<file path="src/rtl/muldiv_unit_pkg.sv">
// Shared definitions for the iterative multiply/divide unit.
//   - operation encodings as seen on the unit's op input
//   - FSM state encoding
//   - default datapath width
//   - two's-complement helpers (negate / magnitude) used on operands and results
//   - funct-to-op mapping used by the control decoder
package muldiv_unit_pkg;

    localparam int MD_WIDTH = 32;

    localparam logic [1:0] OP_MULT  = 2'b00;
    localparam logic [1:0] OP_MULTU = 2'b01;
    localparam logic [1:0] OP_DIV   = 2'b10;
    localparam logic [1:0] OP_DIVU  = 2'b11;

    typedef enum logic [1:0] {
        ST_IDLE = 2'b00,
        ST_CALC = 2'b01,
        ST_FIX  = 2'b10,
        ST_DONE = 2'b11
    } md_state_e;

    // Two's-complement negation of a single-width value.
    function automatic logic [MD_WIDTH-1:0] twos_neg(input logic [MD_WIDTH-1:0] v);
        return ~v + {{(MD_WIDTH-1){1'b0}}, 1'b1};
    endfunction

    // Magnitude of a signed single-width value (0x80..0 maps to itself, read as unsigned).
    function automatic logic [MD_WIDTH-1:0] abs_val(input logic [MD_WIDTH-1:0] v);
        return v[MD_WIDTH-1] ? twos_neg(v) : v;
    endfunction

    // Two's-complement negation of a double-width product.
    function automatic logic [2*MD_WIDTH-1:0] twos_neg_dw(input logic [2*MD_WIDTH-1:0] v);
        return ~v + {{(2*MD_WIDTH-1){1'b0}}, 1'b1};
    endfunction

    // SPECIAL-opcode funct field to unit op code.
    function automatic logic [1:0] funct_to_op(input logic [5:0] funct);
        logic [1:0] op_v;
        case (funct)
            6'h18:   op_v = OP_MULT;
            6'h19:   op_v = OP_MULTU;
            6'h1A:   op_v = OP_DIV;
            6'h1B:   op_v = OP_DIVU;
            default: op_v = OP_MULT;
        endcase
        return op_v;
    endfunction

endpackage

</file>
<file path="src/rtl/muldiv_unit.sv">
// Iterative multiply/divide unit owning the architectural HI/LO registers.
// Ports:
//   clk        rising-edge clock
//   rst        asynchronous active-low reset
//   start, op  issue request (accepted only in IDLE); op = MULT/MULTU/DIV/DIVU
//   rs_val     multiplicand / dividend
//   rt_val     multiplier / divisor
//   mthi/mtlo  write hi_wdata / lo_wdata into HI / LO (IDLE only, start has priority)
//   busy       high while the operation iterates (stall MFHI/MFLO and new issue)
//   done       one-cycle pulse, HI/LO already hold the new result
//   hi, lo     architectural HI / LO registers
// Signed operations run on magnitudes; the result signs are recorded at issue
// and applied in FIX. Multiply and divide share one 2*WIDTH shift register.
module muldiv_unit
    import muldiv_unit_pkg::*;
#(
    parameter int WIDTH = MD_WIDTH
) (
    input  logic             clk,
    input  logic             rst,
    input  logic             start,
    input  logic [1:0]       op,
    input  logic [WIDTH-1:0] rs_val,
    input  logic [WIDTH-1:0] rt_val,
    input  logic             mthi,
    input  logic             mtlo,
    input  logic [WIDTH-1:0] hi_wdata,
    input  logic [WIDTH-1:0] lo_wdata,
    output logic             busy,
    output logic             done,
    output logic [WIDTH-1:0] hi,
    output logic [WIDTH-1:0] lo
);

    localparam int CW = $clog2(WIDTH);

    md_state_e          state_r;
    logic [CW-1:0]      cnt_r;
    logic [2*WIDTH-1:0] acc_r;      // mul: {partial hi, multiplier}; div: {remainder, dividend/quotient}
    logic [WIDTH-1:0]   b_r;        // multiplicand or divisor magnitude
    logic               is_div_r;
    logic               neg_q_r;    // product sign (mul) or quotient sign (div)
    logic               neg_r_r;    // remainder sign (div only)
    logic [WIDTH-1:0]   hi_r;
    logic [WIDTH-1:0]   lo_r;
    logic               busy_r;
    logic               done_r;

    logic               signed_op_s;
    logic [WIDTH-1:0]   a_mag_s;
    logic [WIDTH-1:0]   b_mag_s;
    logic [WIDTH:0]     mul_sum_s;
    logic [WIDTH:0]     rem_ext_s;
    logic [WIDTH+1:0]   trial_s;
    logic [2*WIDTH-1:0] acc_step_s;
    logic [2*WIDTH-1:0] prod_fix_s;
    logic [WIDTH-1:0]   quo_fix_s;
    logic [WIDTH-1:0]   rem_fix_s;

    // Operand magnitudes at issue: MULT and DIV (op[0]==0) are the signed forms.
    always_comb begin
        signed_op_s = ~op[0];
        if (signed_op_s) begin
            a_mag_s = abs_val(rs_val);
            b_mag_s = abs_val(rt_val);
        end else begin
            a_mag_s = rs_val;
            b_mag_s = rt_val;
        end
    end

    // One iteration of shift-add multiply or restoring divide.
    always_comb begin
        mul_sum_s = {1'b0, acc_r[2*WIDTH-1:WIDTH]} + {1'b0, b_r};
        // Remainder shifted left with the next dividend bit; WIDTH+1 bits keep the carry.
        rem_ext_s = {acc_r[2*WIDTH-1:WIDTH], acc_r[WIDTH-1]};
        trial_s   = {1'b0, rem_ext_s} - {2'b00, b_r};
        if (is_div_r) begin
            if (!trial_s[WIDTH+1]) begin
                acc_step_s = {trial_s[WIDTH-1:0], acc_r[WIDTH-2:0], 1'b1};
            end else begin
                acc_step_s = {rem_ext_s[WIDTH-1:0], acc_r[WIDTH-2:0], 1'b0};
            end
        end else if (acc_r[0]) begin
            acc_step_s = {mul_sum_s, acc_r[WIDTH-1:1]};
        end else begin
            acc_step_s = {1'b0, acc_r[2*WIDTH-1:1]};
        end
    end

    // Sign correction of the finished magnitude result.
    always_comb begin
        if (neg_q_r) begin
            prod_fix_s = twos_neg_dw(acc_r);
            quo_fix_s  = twos_neg(acc_r[WIDTH-1:0]);
        end else begin
            prod_fix_s = acc_r;
            quo_fix_s  = acc_r[WIDTH-1:0];
        end
        if (neg_r_r) begin
            rem_fix_s = twos_neg(acc_r[2*WIDTH-1:WIDTH]);
        end else begin
            rem_fix_s = acc_r[2*WIDTH-1:WIDTH];
        end
    end

    // Control FSM, datapath registers, HI/LO and registered status outputs.
    // busy/done follow the state one edge later so done pulses with busy already low.
    always_ff @(posedge clk or negedge rst) begin
        if (!rst) begin
            state_r  <= ST_IDLE;
            cnt_r    <= {CW{1'b0}};
            acc_r    <= {(2*WIDTH){1'b0}};
            b_r      <= {WIDTH{1'b0}};
            is_div_r <= 1'b0;
            neg_q_r  <= 1'b0;
            neg_r_r  <= 1'b0;
            hi_r     <= {WIDTH{1'b0}};
            lo_r     <= {WIDTH{1'b0}};
            busy_r   <= 1'b0;
            done_r   <= 1'b0;
        end else begin
            busy_r <= (state_r == ST_CALC) || (state_r == ST_FIX);
            done_r <= (state_r == ST_DONE);
            case (state_r)
                ST_IDLE: begin
                    if (start) begin
                        is_div_r <= op[1];
                        neg_q_r  <= signed_op_s & (rs_val[WIDTH-1] ^ rt_val[WIDTH-1]);
                        neg_r_r  <= signed_op_s & rs_val[WIDTH-1];
                        b_r      <= b_mag_s;
                        cnt_r    <= CW'(WIDTH - 1);
                        if (op[1] && (rt_val == {WIDTH{1'b0}})) begin
                            // Divide by zero: fixed result, no iteration.
                            hi_r    <= rs_val;
                            lo_r    <= {WIDTH{1'b1}};
                            acc_r   <= {(2*WIDTH){1'b0}};
                            state_r <= ST_DONE;
                        end else begin
                            acc_r   <= {{WIDTH{1'b0}}, a_mag_s};
                            state_r <= ST_CALC;
                        end
                    end else begin
                        if (mthi) begin
                            hi_r <= hi_wdata;
                        end
                        if (mtlo) begin
                            lo_r <= lo_wdata;
                        end
                    end
                end
                ST_CALC: begin
                    acc_r <= acc_step_s;
                    cnt_r <= cnt_r - {{(CW-1){1'b0}}, 1'b1};
                    if (cnt_r == {CW{1'b0}}) begin
                        state_r <= ST_FIX;
                    end
                end
                ST_FIX: begin
                    if (is_div_r) begin
                        hi_r <= rem_fix_s;
                        lo_r <= quo_fix_s;
                    end else begin
                        hi_r <= prod_fix_s[2*WIDTH-1:WIDTH];
                        lo_r <= prod_fix_s[WIDTH-1:0];
                    end
                    state_r <= ST_DONE;
                end
                ST_DONE: begin
                    state_r <= ST_IDLE;
                end
                default: begin
                    state_r <= ST_IDLE;
                end
            endcase
        end
    end

    assign busy = busy_r;
    assign done = done_r;
    assign hi   = hi_r;
    assign lo   = lo_r;

endmodule

</file>
<file path="config.mk">
export PLATFORM = asap7
export DESIGN_NAME = muldiv_unit
export DESIGN_NICKNAME = d
export VERILOG_FILES = /design/src/rtl/muldiv_unit_pkg.sv /design/src/rtl/muldiv_unit.sv
export SDC_FILE = /design/constraint.sdc
export NUM_CORES = 1
export LEC_CHECK = 0
export ABC_CLOCK_PERIOD_IN_PS = 860
export BUFFER_PORTS_ARGS = -buffer_cell BUFx2_ASAP7_75t_R
export CORE_MARGIN = 1.5
export CORE_UTILIZATION = 45
export CORNER = WC
export CTS_BUF_LIST = BUFx16f_ASAP7_75t_R
export DETAILED_ROUTE_END_ITERATION = 10
export PLACE_DENSITY = 0.63
export RECOVER_POWER = 100
export SYNTH_ARGS = -nofsm -noshare
export SYNTH_HDL_FRONTEND = slang
export SYNTH_SLANG_ARGS = --single-unit
</file>
<file path="constraint.sdc">
# times in ps, capacitances in fF
create_clock -name clk -period 860 [get_ports clk]
set_input_delay 43 -clock clk [delete_from_list [all_inputs] [get_ports clk]]
set_output_delay 43 -clock clk [all_outputs]
set_load 1 [all_outputs]
</file>
Word level (Yosys, flattened, before mapping)
Index checks and enable logic that the tools add are counted.
{"block": "classes", "reduce_logical": 12, "mux": 29, "bitwise_logic": 9, "eq_ne": 8, "add_sub_neg": 8}
{"cell": "$mux 32", "n": 15}
{"cell": "$mux 64", "n": 5}
{"cell": "$add 32x1->32 const B", "n": 4}
{"cell": "$not 32->32", "n": 4}
{"cell": "$pmux 32 s2", "n": 2}
{"cell": "$pmux 64 s2", "n": 1}
{"cell": "$add 64x1->64 const B", "n": 1}
{"cell": "$not 64->64", "n": 1}
{"cell": "$sub 33x32->34", "n": 1}
{"cell": "$add 32x32->33", "n": 1}
{"cell": "$logic_not 32->1", "n": 1}
{"cell": "$pmux 5 s2", "n": 1}
{"cell": "$ne 3x3->1 const B", "n": 3}
{"cell": "$pmux 2 s4", "n": 1}
{"cell": "$mux 2", "n": 3}
{"cell": "$reduce_and 2->1", "n": 3}
{"cell": "$reduce_and 3->1", "n": 2}
{"cell": "$logic_not 5->1", "n": 1}
{"cell": "$mux 5", "n": 1}
{"cell": "$sub 5x1->5 const B", "n": 1}
{"cell": "$eq 2x2->1 const B", "n": 2}
{"cell": "$reduce_bool 2->1", "n": 2}
{"cell": "$and 1x1->1", "n": 2}
{"cell": "$eq 2x1->1 const B", "n": 1}
{"cell": "other kinds (7)", "n": 7}
{"block": "word_totals", "regBits": 172, "output_inout_bits": 66, "in_bits": 135}

Logic depth before layout (Yosys ltp)
Gate-level depths: netlist (run 1).
{"block": "logic_depth", "depth_word": 7, "mapped_depth": 16}

Worst setup path after synthesis (run 1)
No wires, ideal clock.
{"block": "synth_timing", "kind": "register to register", "start": "reg acc_r[33]", "end": "reg acc_r[58]", "synth_period_minus_slack_ps": 786.8, "stages_incl_launch_ff": 16, "t_arrival_ps": 773.1, "path_slack_ps": 73.2, "setup_time_ps": 13.8, "path_buffers": 1, "cell_sequence": "DFFASRHQNx1 > BUFx2 > INVx1 > FAx1 > INVx1 > FAx1 > MAJx2 > MAJx2 > OA211x2 > OA21x2 > OA211x2 > OA21x2 > XNOR2x2 > AND2x2 > XNOR2x2 > AO222x2"}
{"block": "synth_via", "elab_chain_len": 4}
{"element": "from (decl)", "line": "muldiv_unit.sv:39", "text": "logic [2*WIDTH-1:0] acc_r;"}
{"element": "from (signal assigned)", "line": "muldiv_unit.sv:113", "text": "acc_r <= {(2*WIDTH){1'b0}};"}
{"element": "from (signal assigned)", "line": "muldiv_unit.sv:137", "text": "acc_r <= {(2*WIDTH){1'b0}};"}
{"element": "from (signal assigned)", "line": "muldiv_unit.sv:140", "text": "acc_r <= {{WIDTH{1'b0}}, a_mag_s};"}
{"element": "$sub 33x32->34 / $add 32x32->33 (equally long branches)", "line": "muldiv_unit.sv:77, muldiv_unit.sv:74"}
{"element": "$mux 64 (on tied branches)", "line": "muldiv_unit.sv:79, muldiv_unit.sv:84"}
{"element": "$mux 64 *", "line": "muldiv_unit.sv:78", "text": "if (is_div_r) begin"}
{"element": "$pmux 64 s2 *", "line": "muldiv_unit.sv:125", "text": "case (state_r)"}
Every way passes the cells marked *; elsewhere a longest branch is shown, timed or not.
A chain may end at the register's enable or synchronous reset.

Worst setup path after layout (run 1)
{"block": "layout_timing", "start": "reg state_r[1]", "end": "reg acc_r[20]"}
{"block": "layout_via", "elab_chain_len": 3}
{"element": "from (decl)", "line": "muldiv_unit.sv:37", "text": "md_state_e state_r;"}
{"element": "from (signal assigned)", "line": "muldiv_unit.sv:111", "text": "state_r <= ST_IDLE;"}
{"element": "from (signal assigned)", "line": "muldiv_unit.sv:138", "text": "state_r <= ST_DONE;"}
{"element": "from (signal assigned)", "line": "muldiv_unit.sv:141", "text": "state_r <= ST_CALC;"}
{"element": "$eq 2x1->1 / $logic_not 2->1 (equally long branches)", "line": "muldiv_unit.sv:125"}
{"element": "$reduce_bool 2->1 (no line) / $ne 2x2->1 (equally long branches)"}
{"element": "$reduce_and 2->1 (no line)"}
{"element": "to (signal assigned)", "line": "muldiv_unit.sv:137"}
{"element": "to (signal assigned)", "line": "muldiv_unit.sv:140"}
{"element": "to (signal assigned)", "line": "muldiv_unit.sv:153", "text": "acc_r <= acc_step_s;"}
Parallel ways exist; a longest one is shown, timed or not.

==> results.yml, run 1 <==
status:
  status: "finished, violations left"
  violations: "slew limit"
worst_hold_path:
  hp-class: "in -> reg"
placed_design:
  place_ws_ps: 28.46
  io_buffers: 200
  placedCellCount: 2650
  hpwl_um: 6171
  place_congestion: 0.6195
synth:
  synth.distinct_cells: 42
  syn_inst: 2181
  syn_area_per_cell_um2: 0.1240
  yosys_warnings: 1
  synth.yosys.seq_area_share: 0.2411
  ys_ff_latch: 172
  ys_async_sr_fraction: 1.000
  synth_ff_type: "DFFASRHQNx1"
  netlist_area_um2: 270.5
worst_setup_path:
  cp-start-kind: "flop"
  required_ps: 915
  crit_path_cell_trace: "INVx1, AO21x1, BUFx6f, BUFx2, OA21x2"
  crit_slowest_cell: "AO21x1"
  slowest_delay_ps: 227
  critical_path_class: "reg -> reg"
  path_max_fanout: 34
  worstSetupEndpointType: "flop"
  arrival_ps: 890
timing:
  hold_violations: 0
  layout_setup_ws_ps: 25.15
  setup_viol: 0
  timing.setup.tns_ps: 0
  worst_clock_skew_ps: 9.474
  worst_pin_slew_ps: 487.7
  fin_crit_sh: 0.9708
  slew_viol_final: 231
  fmax_ghz: 1.198
  rsz0062_at_grt: "false"
  slew_headroom: -0.5241
  min_period_ps: 834.8
floorplan:
  rows: 90
  die_height_um: 27.52
  die_w_um: 27.52
  die_area_um2: 757.1
  start_util: 0.4550
  io_pins: 201
  core_um2: 594.4
drt:
  first_iter_violations: 606
  drt_wl_total_um: 7945
  m4_length_um: 1018
  dr_wl_m3_um: 3606
  drcViolationCount: 0
  avgViaCountPerCell: 8.386
  first_pass_iters: 4
  avgRoutedWirePerCell_um: 2.958
  antenna_left: 0
  vias: 22530
  wl_m2_um: 3151
global_route:
  grt_pass1_wl_um: 11630
  grt-ovfl-total: 0
  grt_usage: 0.1225
  grt_max_degree: 74
  grt_pass1_vias: 19400
clocking:
  ctsResizeCount: 0
  cts_root_buf: "BUFx16f"
  clock_latency_ps: 90
  path_clk_slew_ps: 20
  htree_levels: 4
  cts_setup_buffers: 0
  cts_buffer_depth: 2
  cts.sinks: 172
  cts_made_buffers: 17
  cts_tree: "built"
layout:
  final-seq-area_um2: 65.20
  area_growth_pct: 10.80
  final_cell_mix: "BUFx2 (300), XNOR2x2 (222), INVx1 (191), DFFASRHQNx1 (172), TIEHIx1 (172)"
  layout_commonest_cell: "BUFx2"
  multi_input_area_um2: 183.3
  layout.nets: 2631
  instances_no_fill: 2686
  drive_gt1_frac: 0.4912
  fill_cells: 3157
  antenna_cells: 0
  final_util: 0.5041
pwr:
  ir_drop_uv: 2520
  leakage_nw: 3065
  power.density_nw_per_um2: 8333
  p_total_mw: 2.497
flow_run:
  drv_cap: 0
## kinds of logic (layout without fill, tap and decap cells)
group	Yosys count	count (layout)	share of synthesized area
other	1	172	0.0001617
xor gates and xnor gates	268	268	0.1589
DFF	172	172	0.2411
buffers and inverters	377	531	0.08124
adders and majority gates	45	45	0.02264
and+or+nand+nor	647	647	0.2169
AOI/OAI and AO/OA	671	671	0.2791
## report_power, final
part | switching (mW) | total [mW] | internal, mW
clock | 0.0889 | 0.203 | 0.114
sequential | 0.121 | 0.455 | 0.333
combinational | 0.817 | 1.84 | 1.02
total | 1.03 | 2.50 | 1.47
## registers in the layout, indices dropped and copies added, names as in the netlist
signal    cells
acc_r        64
b_r          32
busy          1
cnt_r         5
done          1
hi           32
is_div_r      1
lo           32
neg_q_r       1
neg_r_r       1
state_r       2
## worst max-delay path: cells and delay by family, from the launching register on
kind                   cells  cell delay [ps]
AO/OA/AOI/OAI              2              289
buffers and inverters      3              344
flip-flops                 1              149
## synth_stat cells, types with 8 or more instances
| library cell | n | share of area |
|---|---|---|
| INVx1 | 194 | 0.031 |
| XOR2x2 | 46 | 0.027 |
| OA211x2 | 144 | 0.062 |
| AO222x2 | 12 | 0.0078 |
| AO22x1 | 14 | 0.0068 |
| BUFx2 | 171 | 0.046 |
| AOI21x1 | 51 | 0.022 |
| AO221x1 | 34 | 0.018 |
| OR4x1 | 18 | 0.0068 |
| OA21x2 | 143 | 0.054 |
| OR3x1 | 97 | 0.031 |
| DFFASRHQNx1 | 172 | 0.24 |
| BUFx3 | 11 | 0.0036 |
| OR2x2 | 62 | 0.020 |
| AOI211x1 | 8 | 0.0052 |
| NAND2x1 | 115 | 0.037 |
| AND4x1 | 46 | 0.017 |
| XNOR2x2 | 222 | 0.13 |
| AND5x1 | 15 | 0.0065 |
| AND2x2 | 171 | 0.055 |
| MAJx2 | 42 | 0.020 |
| NOR2x1 | 38 | 0.012 |
| AO21x2 | 30 | 0.011 |
| OAI21x1 | 27 | 0.012 |
| AO21x1 | 153 | 0.049 |
| AND3x1 | 73 | 0.024 |
| OAI22x1 | 10 | 0.0054 |
| AO32x1 | 19 | 0.0082 |
## metal layers
layer,part of all wire,track usage,up-vias
M7,0,0,-
M6,0,0,0
M5,0.021,0.02301,2
M4,0.13,0.03553,130
M3,0.45,0.2281,1735
M2,0.40,0.3128,12610
M1,-,-,8049
## metrics by stage
step                area (µm²)  hold slack (ps)
finish                   299.7            13.24
global route             299.7            12.85
CTS                      300.1            6.632
detailed placement       292.3            73.00
global placement         292.3            74.35
floorplan                278.0            14.75
## repair_timing
item,in CTS,in global routing
hold buffers,4,0
hold endpoints to repair,69,0
endpoints found under the setup margin,0,0
## final timing paths
kind | startpoint | to | slack, ps | cells past startpoint
min reg2reg | hi[29]$_DFFE_PN0P_ | hi[29]$_DFFE_PN0P_ | 84 | 1
max in group asynchronous | rst | b_r[0]$_DFFE_PN0P_ | 373 | 4
min in group asynchronous | rst | lo[11]$_DFFE_PN0P_ | 96 | 3
min | rt_val[6] | b_r[6]$_DFFE_PN0P_ | 13 | 4
max reg2reg | state_r[1]$_DFFE_PN0P_ | acc_r[20]$_DFFE_PN0P_ | 25 | 5
max | state_r[1]$_DFFE_PN0P_ | acc_r[20]$_DFFE_PN0P_ | 25 | 5
## area by class of cell
class | instances | share of cell area
Multi-Input combinational cell | 1631 | 0.6115
Sequential cell | 172 | 0.2176
Timing Repair Buffer | 304 | 0.07463
Inverter | 195 | 0.02870
Tie cell | 172 | 0.02510
Clock buffer | 17 | 0.01820
Tap cell | 180 | 0.01751
Clock inverter | 15 | 0.006763
(Power assumes the default switching activity.)
==> run 2, diff against run 1 <==
- ABC_CLOCK_PERIOD_IN_PS: 860 -> not set
- CTS_BUF_LIST: BUFx16f_ASAP7_75t_R -> BUFx2_ASAP7_75t_R BUFx4_ASAP7_75t_R BUFx8_ASAP7_75t_R
==> results.yml, run 2 (synthesized netlist as in run 1, its figures left out) <==
status:
  status: "finished, violations left"
  violations: "slew limit"
timing:
  fmax_ghz: 1.197
  hold_violations: 0
  timing.setup.tns_ps: 0
  min_period_ps: 835.2
  fin_crit_sh: 0.9711
  slew_viol_final: 245
  worst_clock_skew_ps: 14.17
  rsz0062_at_grt: "false"
  setup_viol: 0
  slew_headroom: -0.5688
  worst_pin_slew_ps: 502.0
floorplan:
  rows: 90
  io_pins: 201
  die_height_um: 27.52
  start_util: 0.4550
  core_um2: 594.4
  die_w_um: 27.52
  die_area_um2: 757.1
pwr:
  pwr-share-comb: 0.756
  power.density_nw_per_um2: 8170
  seqPwrFrac: 0.187
  p_sw_mw: 1.016
  leakage_nw: 3005
  ir_drop_uv: 2351
  pwr-share-clk: 0.057
  p_sw_frac: 0.4178
  p_int_mw: 1.412
worst_setup_path:
  crit_slowest_cell: "AO21x1"
  path_buf_inv: 3
  slowest_delay_ps: 230
  crit_path_cell_trace: "INVx1, AO21x1, BUFx6f, BUFx2, OA21x2"
  critical_path_class: "reg -> reg"
  critPathTopFamily: "buffers and inverters"
  path_max_fanout: 34
  arrival_ps: 910
  cp-start-kind: "flop"
  required_ps: 934
  worstSetupEndpointType: "flop"
placed_design:
  place_congestion: 0.6195
  hpwl_um: 6171
  io_buffers: 200
layout:
  final_cell_mix: "BUFx2 (305), XNOR2x2 (222), INVx1 (191), DFFASRHQNx1 (172), TIEHIx1 (172)"
  layout_commonest_cell: "BUFx2"
  area_growth_pct: 10.02
  layout.nets: 2636
  drive_gt1_frac: 0.4922
  largest_reg_flops: 64
  largest-register: "acc_r"
  antenna_cells: 0
  final_util: 0.5006
  fill_cells: 3171
drt:
  m4_length_um: 1014
  first_pass_iters: 4
  avgViaCountPerCell: 8.349
  first_iter_violations: 574
  topRoutingLayerUsed: "M5"
  wl_m2_um: 3149
  drt_wl_total_um: 7945
  antenna_left: 0
  vias: 22470
  avgRoutedWirePerCell_um: 2.952
  drcViolationCount: 0
  dr_wl_m3_um: 3602
clocking:
  htree_levels: 4
  clock_latency_ps: 107
  cts_setup_buffers: 0
  cts_root_buf: "BUFx8"
  cts_made_buffers: 17
  cts_tree: "built"
  cts.sinks: 172
  cts_buffer_depth: 2
  ctsHoldBuffers: 6
  path_clk_slew_ps: 31
global_route:
  grt_max_degree: 74
  grt_usage: 0.1223
  grt_pass1_wl_um: 11630
  grt-ovfl-total: 0
  grt_pass1_vias: 19390
worst_hold_path:
  hp-class: "in -> reg"
flow_run:
  drv_cap: 0
[run 2: cell count changes in the layout (fill, tap and decap cells not counted)]
| cell | before | now |
|---|---|---|
| BUFx16f | 17 | 0 |
| BUFx2 | 300 | 305 |
| BUFx8 | 0 | 17 |
[run 2: path summary, 6_finish.rpt]
path | startpoint | endpoint | slack [ps] | cells after the start
min in group asynchronous | rst | acc_r[63]$_DFFE_PN0P_ | 67 | 3
max reg2reg | state_r[1]$_DFFE_PN0P_ | acc_r[20]$_DFFE_PN0P_ | 25 | 5
max | state_r[1]$_DFFE_PN0P_ | acc_r[20]$_DFFE_PN0P_ | 25 | 5
min reg2reg | hi[29]$_DFFE_PN0P_ | hi[29]$_DFFE_PN0P_ | 84 | 1
min | rt_val[29] | b_r[29]$_DFFE_PN0P_ | 10 | 3
max in group asynchronous | rst | acc_r[56]$_DFFE_PN0P_ | 618 | 3
[run 2: layer usage]
layer	vias to the layer above	global-route usage
M7	-	0
M6	0	0
M5	0	0.02343
M4	143	0.03492
M3	1718	0.2282
M2	12550	0.3121
M1	8059	-
[run 2: area by class of cell]
class                   count  area [µm²]  share of cell area
clock inverters            15       2.027            0.006811
multi-input cells        1631       183.3              0.6159
inverters                 195       8.602             0.02891
tie cells                 172       7.523             0.02528
clock buffers              17       2.974            0.009996
flip-flops and latches    172       65.20              0.2191
well taps                 180       5.249             0.01764
repair buffers            309       22.73             0.07639
[run 2: power groups by stage]
stage / logic, mW / registers [mW] / clock network (mW)
2_1_floorplan: 1.63 / 0.396 / 0
3_3_place_gp: 1.81 / 0.454 / 0
3_5_place_dp: 1.82 / 0.456 / 0
4_1_cts: 1.82 / 0.451 / 0.140
5_1_grt: 1.90 / 0.461 / 0.146
6_report: 1.84 / 0.453 / 0.139
[run 2: metrics by stage]
| stage | instance area [µm²] | instances | power [mW] | worst slack [ps] | hold slack [ps] |
|---|---|---|---|---|---|
| global placement | 292.3 | 2650 | 2.260 | 33.51 | 74.35 |
| detailed placement | 292.3 | 2650 | 2.274 | 28.46 | 73.00 |
| CTS | 297.9 | 2688 | 2.415 | 36.14 | 1.040 |
| global route | 297.6 | 2691 | 2.512 | 10.25 | 0.1762 |
| finish | 297.6 | 2691 | 2.431 | 24.85 | 9.805 |
| floorplan | 278.0 | 2352 | 2.024 | 73.16 | 14.75 |
[run 2: tightest hold or removal path, delay by kind of cell]
kind,cells,cell delay (ps)
AO/OA/AOI/OAI,1,34
XOR/XNOR,1,42
buffers and inverters,1,24
==> run 3, diff against run 2 <==
- CORE_ASPECT_RATIO: not set -> 0.9
==> results.yml, run 3 (synthesized netlist as in run 1, its figures left out) <==
pwr:
  leakage_nw: 2996
  pwr-share-comb: 0.753
  seqPwrFrac: 0.188
  p_sw_frac: 0.4158
  ir_drop_uv: 2597
  power.density_nw_per_um2: 8186
  p_int_mw: 1.420
  p_sw_mw: 1.013
  pwr-share-clk: 0.059
global_route:
  grt_usage: 0.1222
  grt_pass1_vias: 19520
  grt-ovfl-total: 0
  grt_pass1_wl_um: 11570
  grt_max_degree: 77
timing:
  worst_pin_slew_ps: 562.8
  slew_headroom: -0.7587
  hold_violations: 0
  worst_clock_skew_ps: 7.608
  fmax_ghz: 1.229
  min_period_ps: 813.8
  timing.setup.tns_ps: 0
  rsz0062_at_grt: "false"
  slew_viol_final: 257
  fin_crit_sh: 0.9463
  setup_viol: 0
  timing.hold.ws_ps: 7.700
clocking:
  cts_setup_buffers: 0
  path_clk_slew_ps: 29
  cts_tree: "built"
  cts.sinks: 172
  cts_root_buf: "BUFx8"
  ctsHoldBuffers: 8
  clock_latency_ps: 103
  htree_levels: 4
  cts_buffer_depth: 2
  cts_made_buffers: 17
drt:
  m4_length_um: 1237
  antenna_left: 0
  wl_m2_um: 3128
  avgRoutedWirePerCell_um: 2.934
  first_pass_iters: 4
  avgViaCountPerCell: 8.454
  vias: 22940
  drt_wl_total_um: 7963
  first_iter_violations: 536
  dr_wl_m3_um: 3369
  drcViolationCount: 0
layout:
  drive_gt1_frac: 0.4902
  instances_no_fill: 2714
  largest-register: "acc_r"
  area_growth_pct: 10.02
  layout.nets: 2626
  final_cell_mix: "BUFx2 (292), XNOR2x2 (222), INVx1 (191), DFFASRHQNx1 (172), TIEHIx1 (172)"
  antenna_cells: 0
  largest_reg_flops: 64
  layout_commonest_cell: "BUFx2"
  final_util: 0.5023
placed_design:
  hpwl_um: 6137
  place_congestion: 0.6273
  placedCellCount: 2674
  io_buffers: 200
floorplan:
  die_height_um: 26.26
  start_util: 0.4566
  die_area_um2: 757.3
  rows: 85
  io_pins: 201
  die_w_um: 28.84
  core_um2: 592.4
status:
  status: "finished, violations left"
  violations: "slew limit"
worst_setup_path:
  path_max_fanout: 4
  critical_path_class: "reg -> reg"
  worstSetupEndpointType: "flop"
  regToRegSetupSlack_ps: 46
  required_ps: 953
  cp-start-kind: "flop"
  arrival_ps: 907
worst_hold_path:
  hp-class: "in -> reg"
flow_run:
  drv_cap: 0
-- run 3: cell type report --
type / instances / area, µm²
inverter: 195 / 8.602
timing repair buffer: 299 / 22.02
clock inverter: 12 / 1.268
sequential: 172 / 65.20
clock buffer: 20 / 3.499
multi-input combinational: 1631 / 183.3
tap: 213 / 6.211
fill: 3258 / 294.8
tie: 172 / 7.523
-- run 3: power groups by stage --
stage	combinational [mW]	clock, mW	sequential (mW)
2_1_floorplan	1.63	0	0.396
3_3_place_gp	1.80	0	0.459
3_5_place_dp	1.82	0	0.461
4_1_cts	1.82	0.145	0.457
5_1_grt	1.90	0.151	0.466
6_report	1.83	0.143	0.459
-- run 3: metrics by stage --
| step | worst slack (ps) | power (mW) | instance area, µm² |
|---|---|---|---|
| floorplan | 73.16 | 2.024 | 278.0 |
| global placement | 17.14 | 2.263 | 292.6 |
| detailed placement | 8.443 | 2.277 | 292.6 |
| CTS | 47.02 | 2.422 | 298.0 |
| global route | 26.83 | 2.519 | 297.6 |
| finish | 46.21 | 2.436 | 297.6 |
-- run 3: worst paths after layout --
| path | start | depth (start not counted) | endpoint |
|---|---|---|---|
| max | b_r[1]$_DFFE_PN0P_ | 14 | acc_r[58]$_DFFE_PN0P_ |
| min reg2reg | hi[23]$_DFFE_PN0P_ | 1 | hi[23]$_DFFE_PN0P_ |
| min in group asynchronous | rst | 3 | lo[24]$_DFFE_PN0P_ |
| max in group asynchronous | rst | 3 | b_r[30]$_DFFE_PN0P_ |
| min | rt_val[22] | 4 | b_r[22]$_DFFE_PN0P_ |
| max reg2reg | b_r[1]$_DFFE_PN0P_ | 14 | acc_r[58]$_DFFE_PN0P_ |
-- run 3: metal layers --
metal  track usage  vias to the layer above
M7               0                        -
M6               0                        0
M5         0.02836                        2
M4         0.05117                      215
M3          0.2099                     1958
M2          0.3141                    12730
M1               -                     8040
-- run 3: worst max-delay path: stages, from the launching register on --
cell and delay, ps:
DFFASRHQNx1 113, INVx1 51, FAx1 52, INVx1 31, FAx1 40, MAJx2 55
MAJx2 48, OA211x2 61, OA21x2 45, OA211x2 61, OA21x2 53, XNOR2x2 47
AND2x2 29, XNOR2x2 52, AO222x2 63
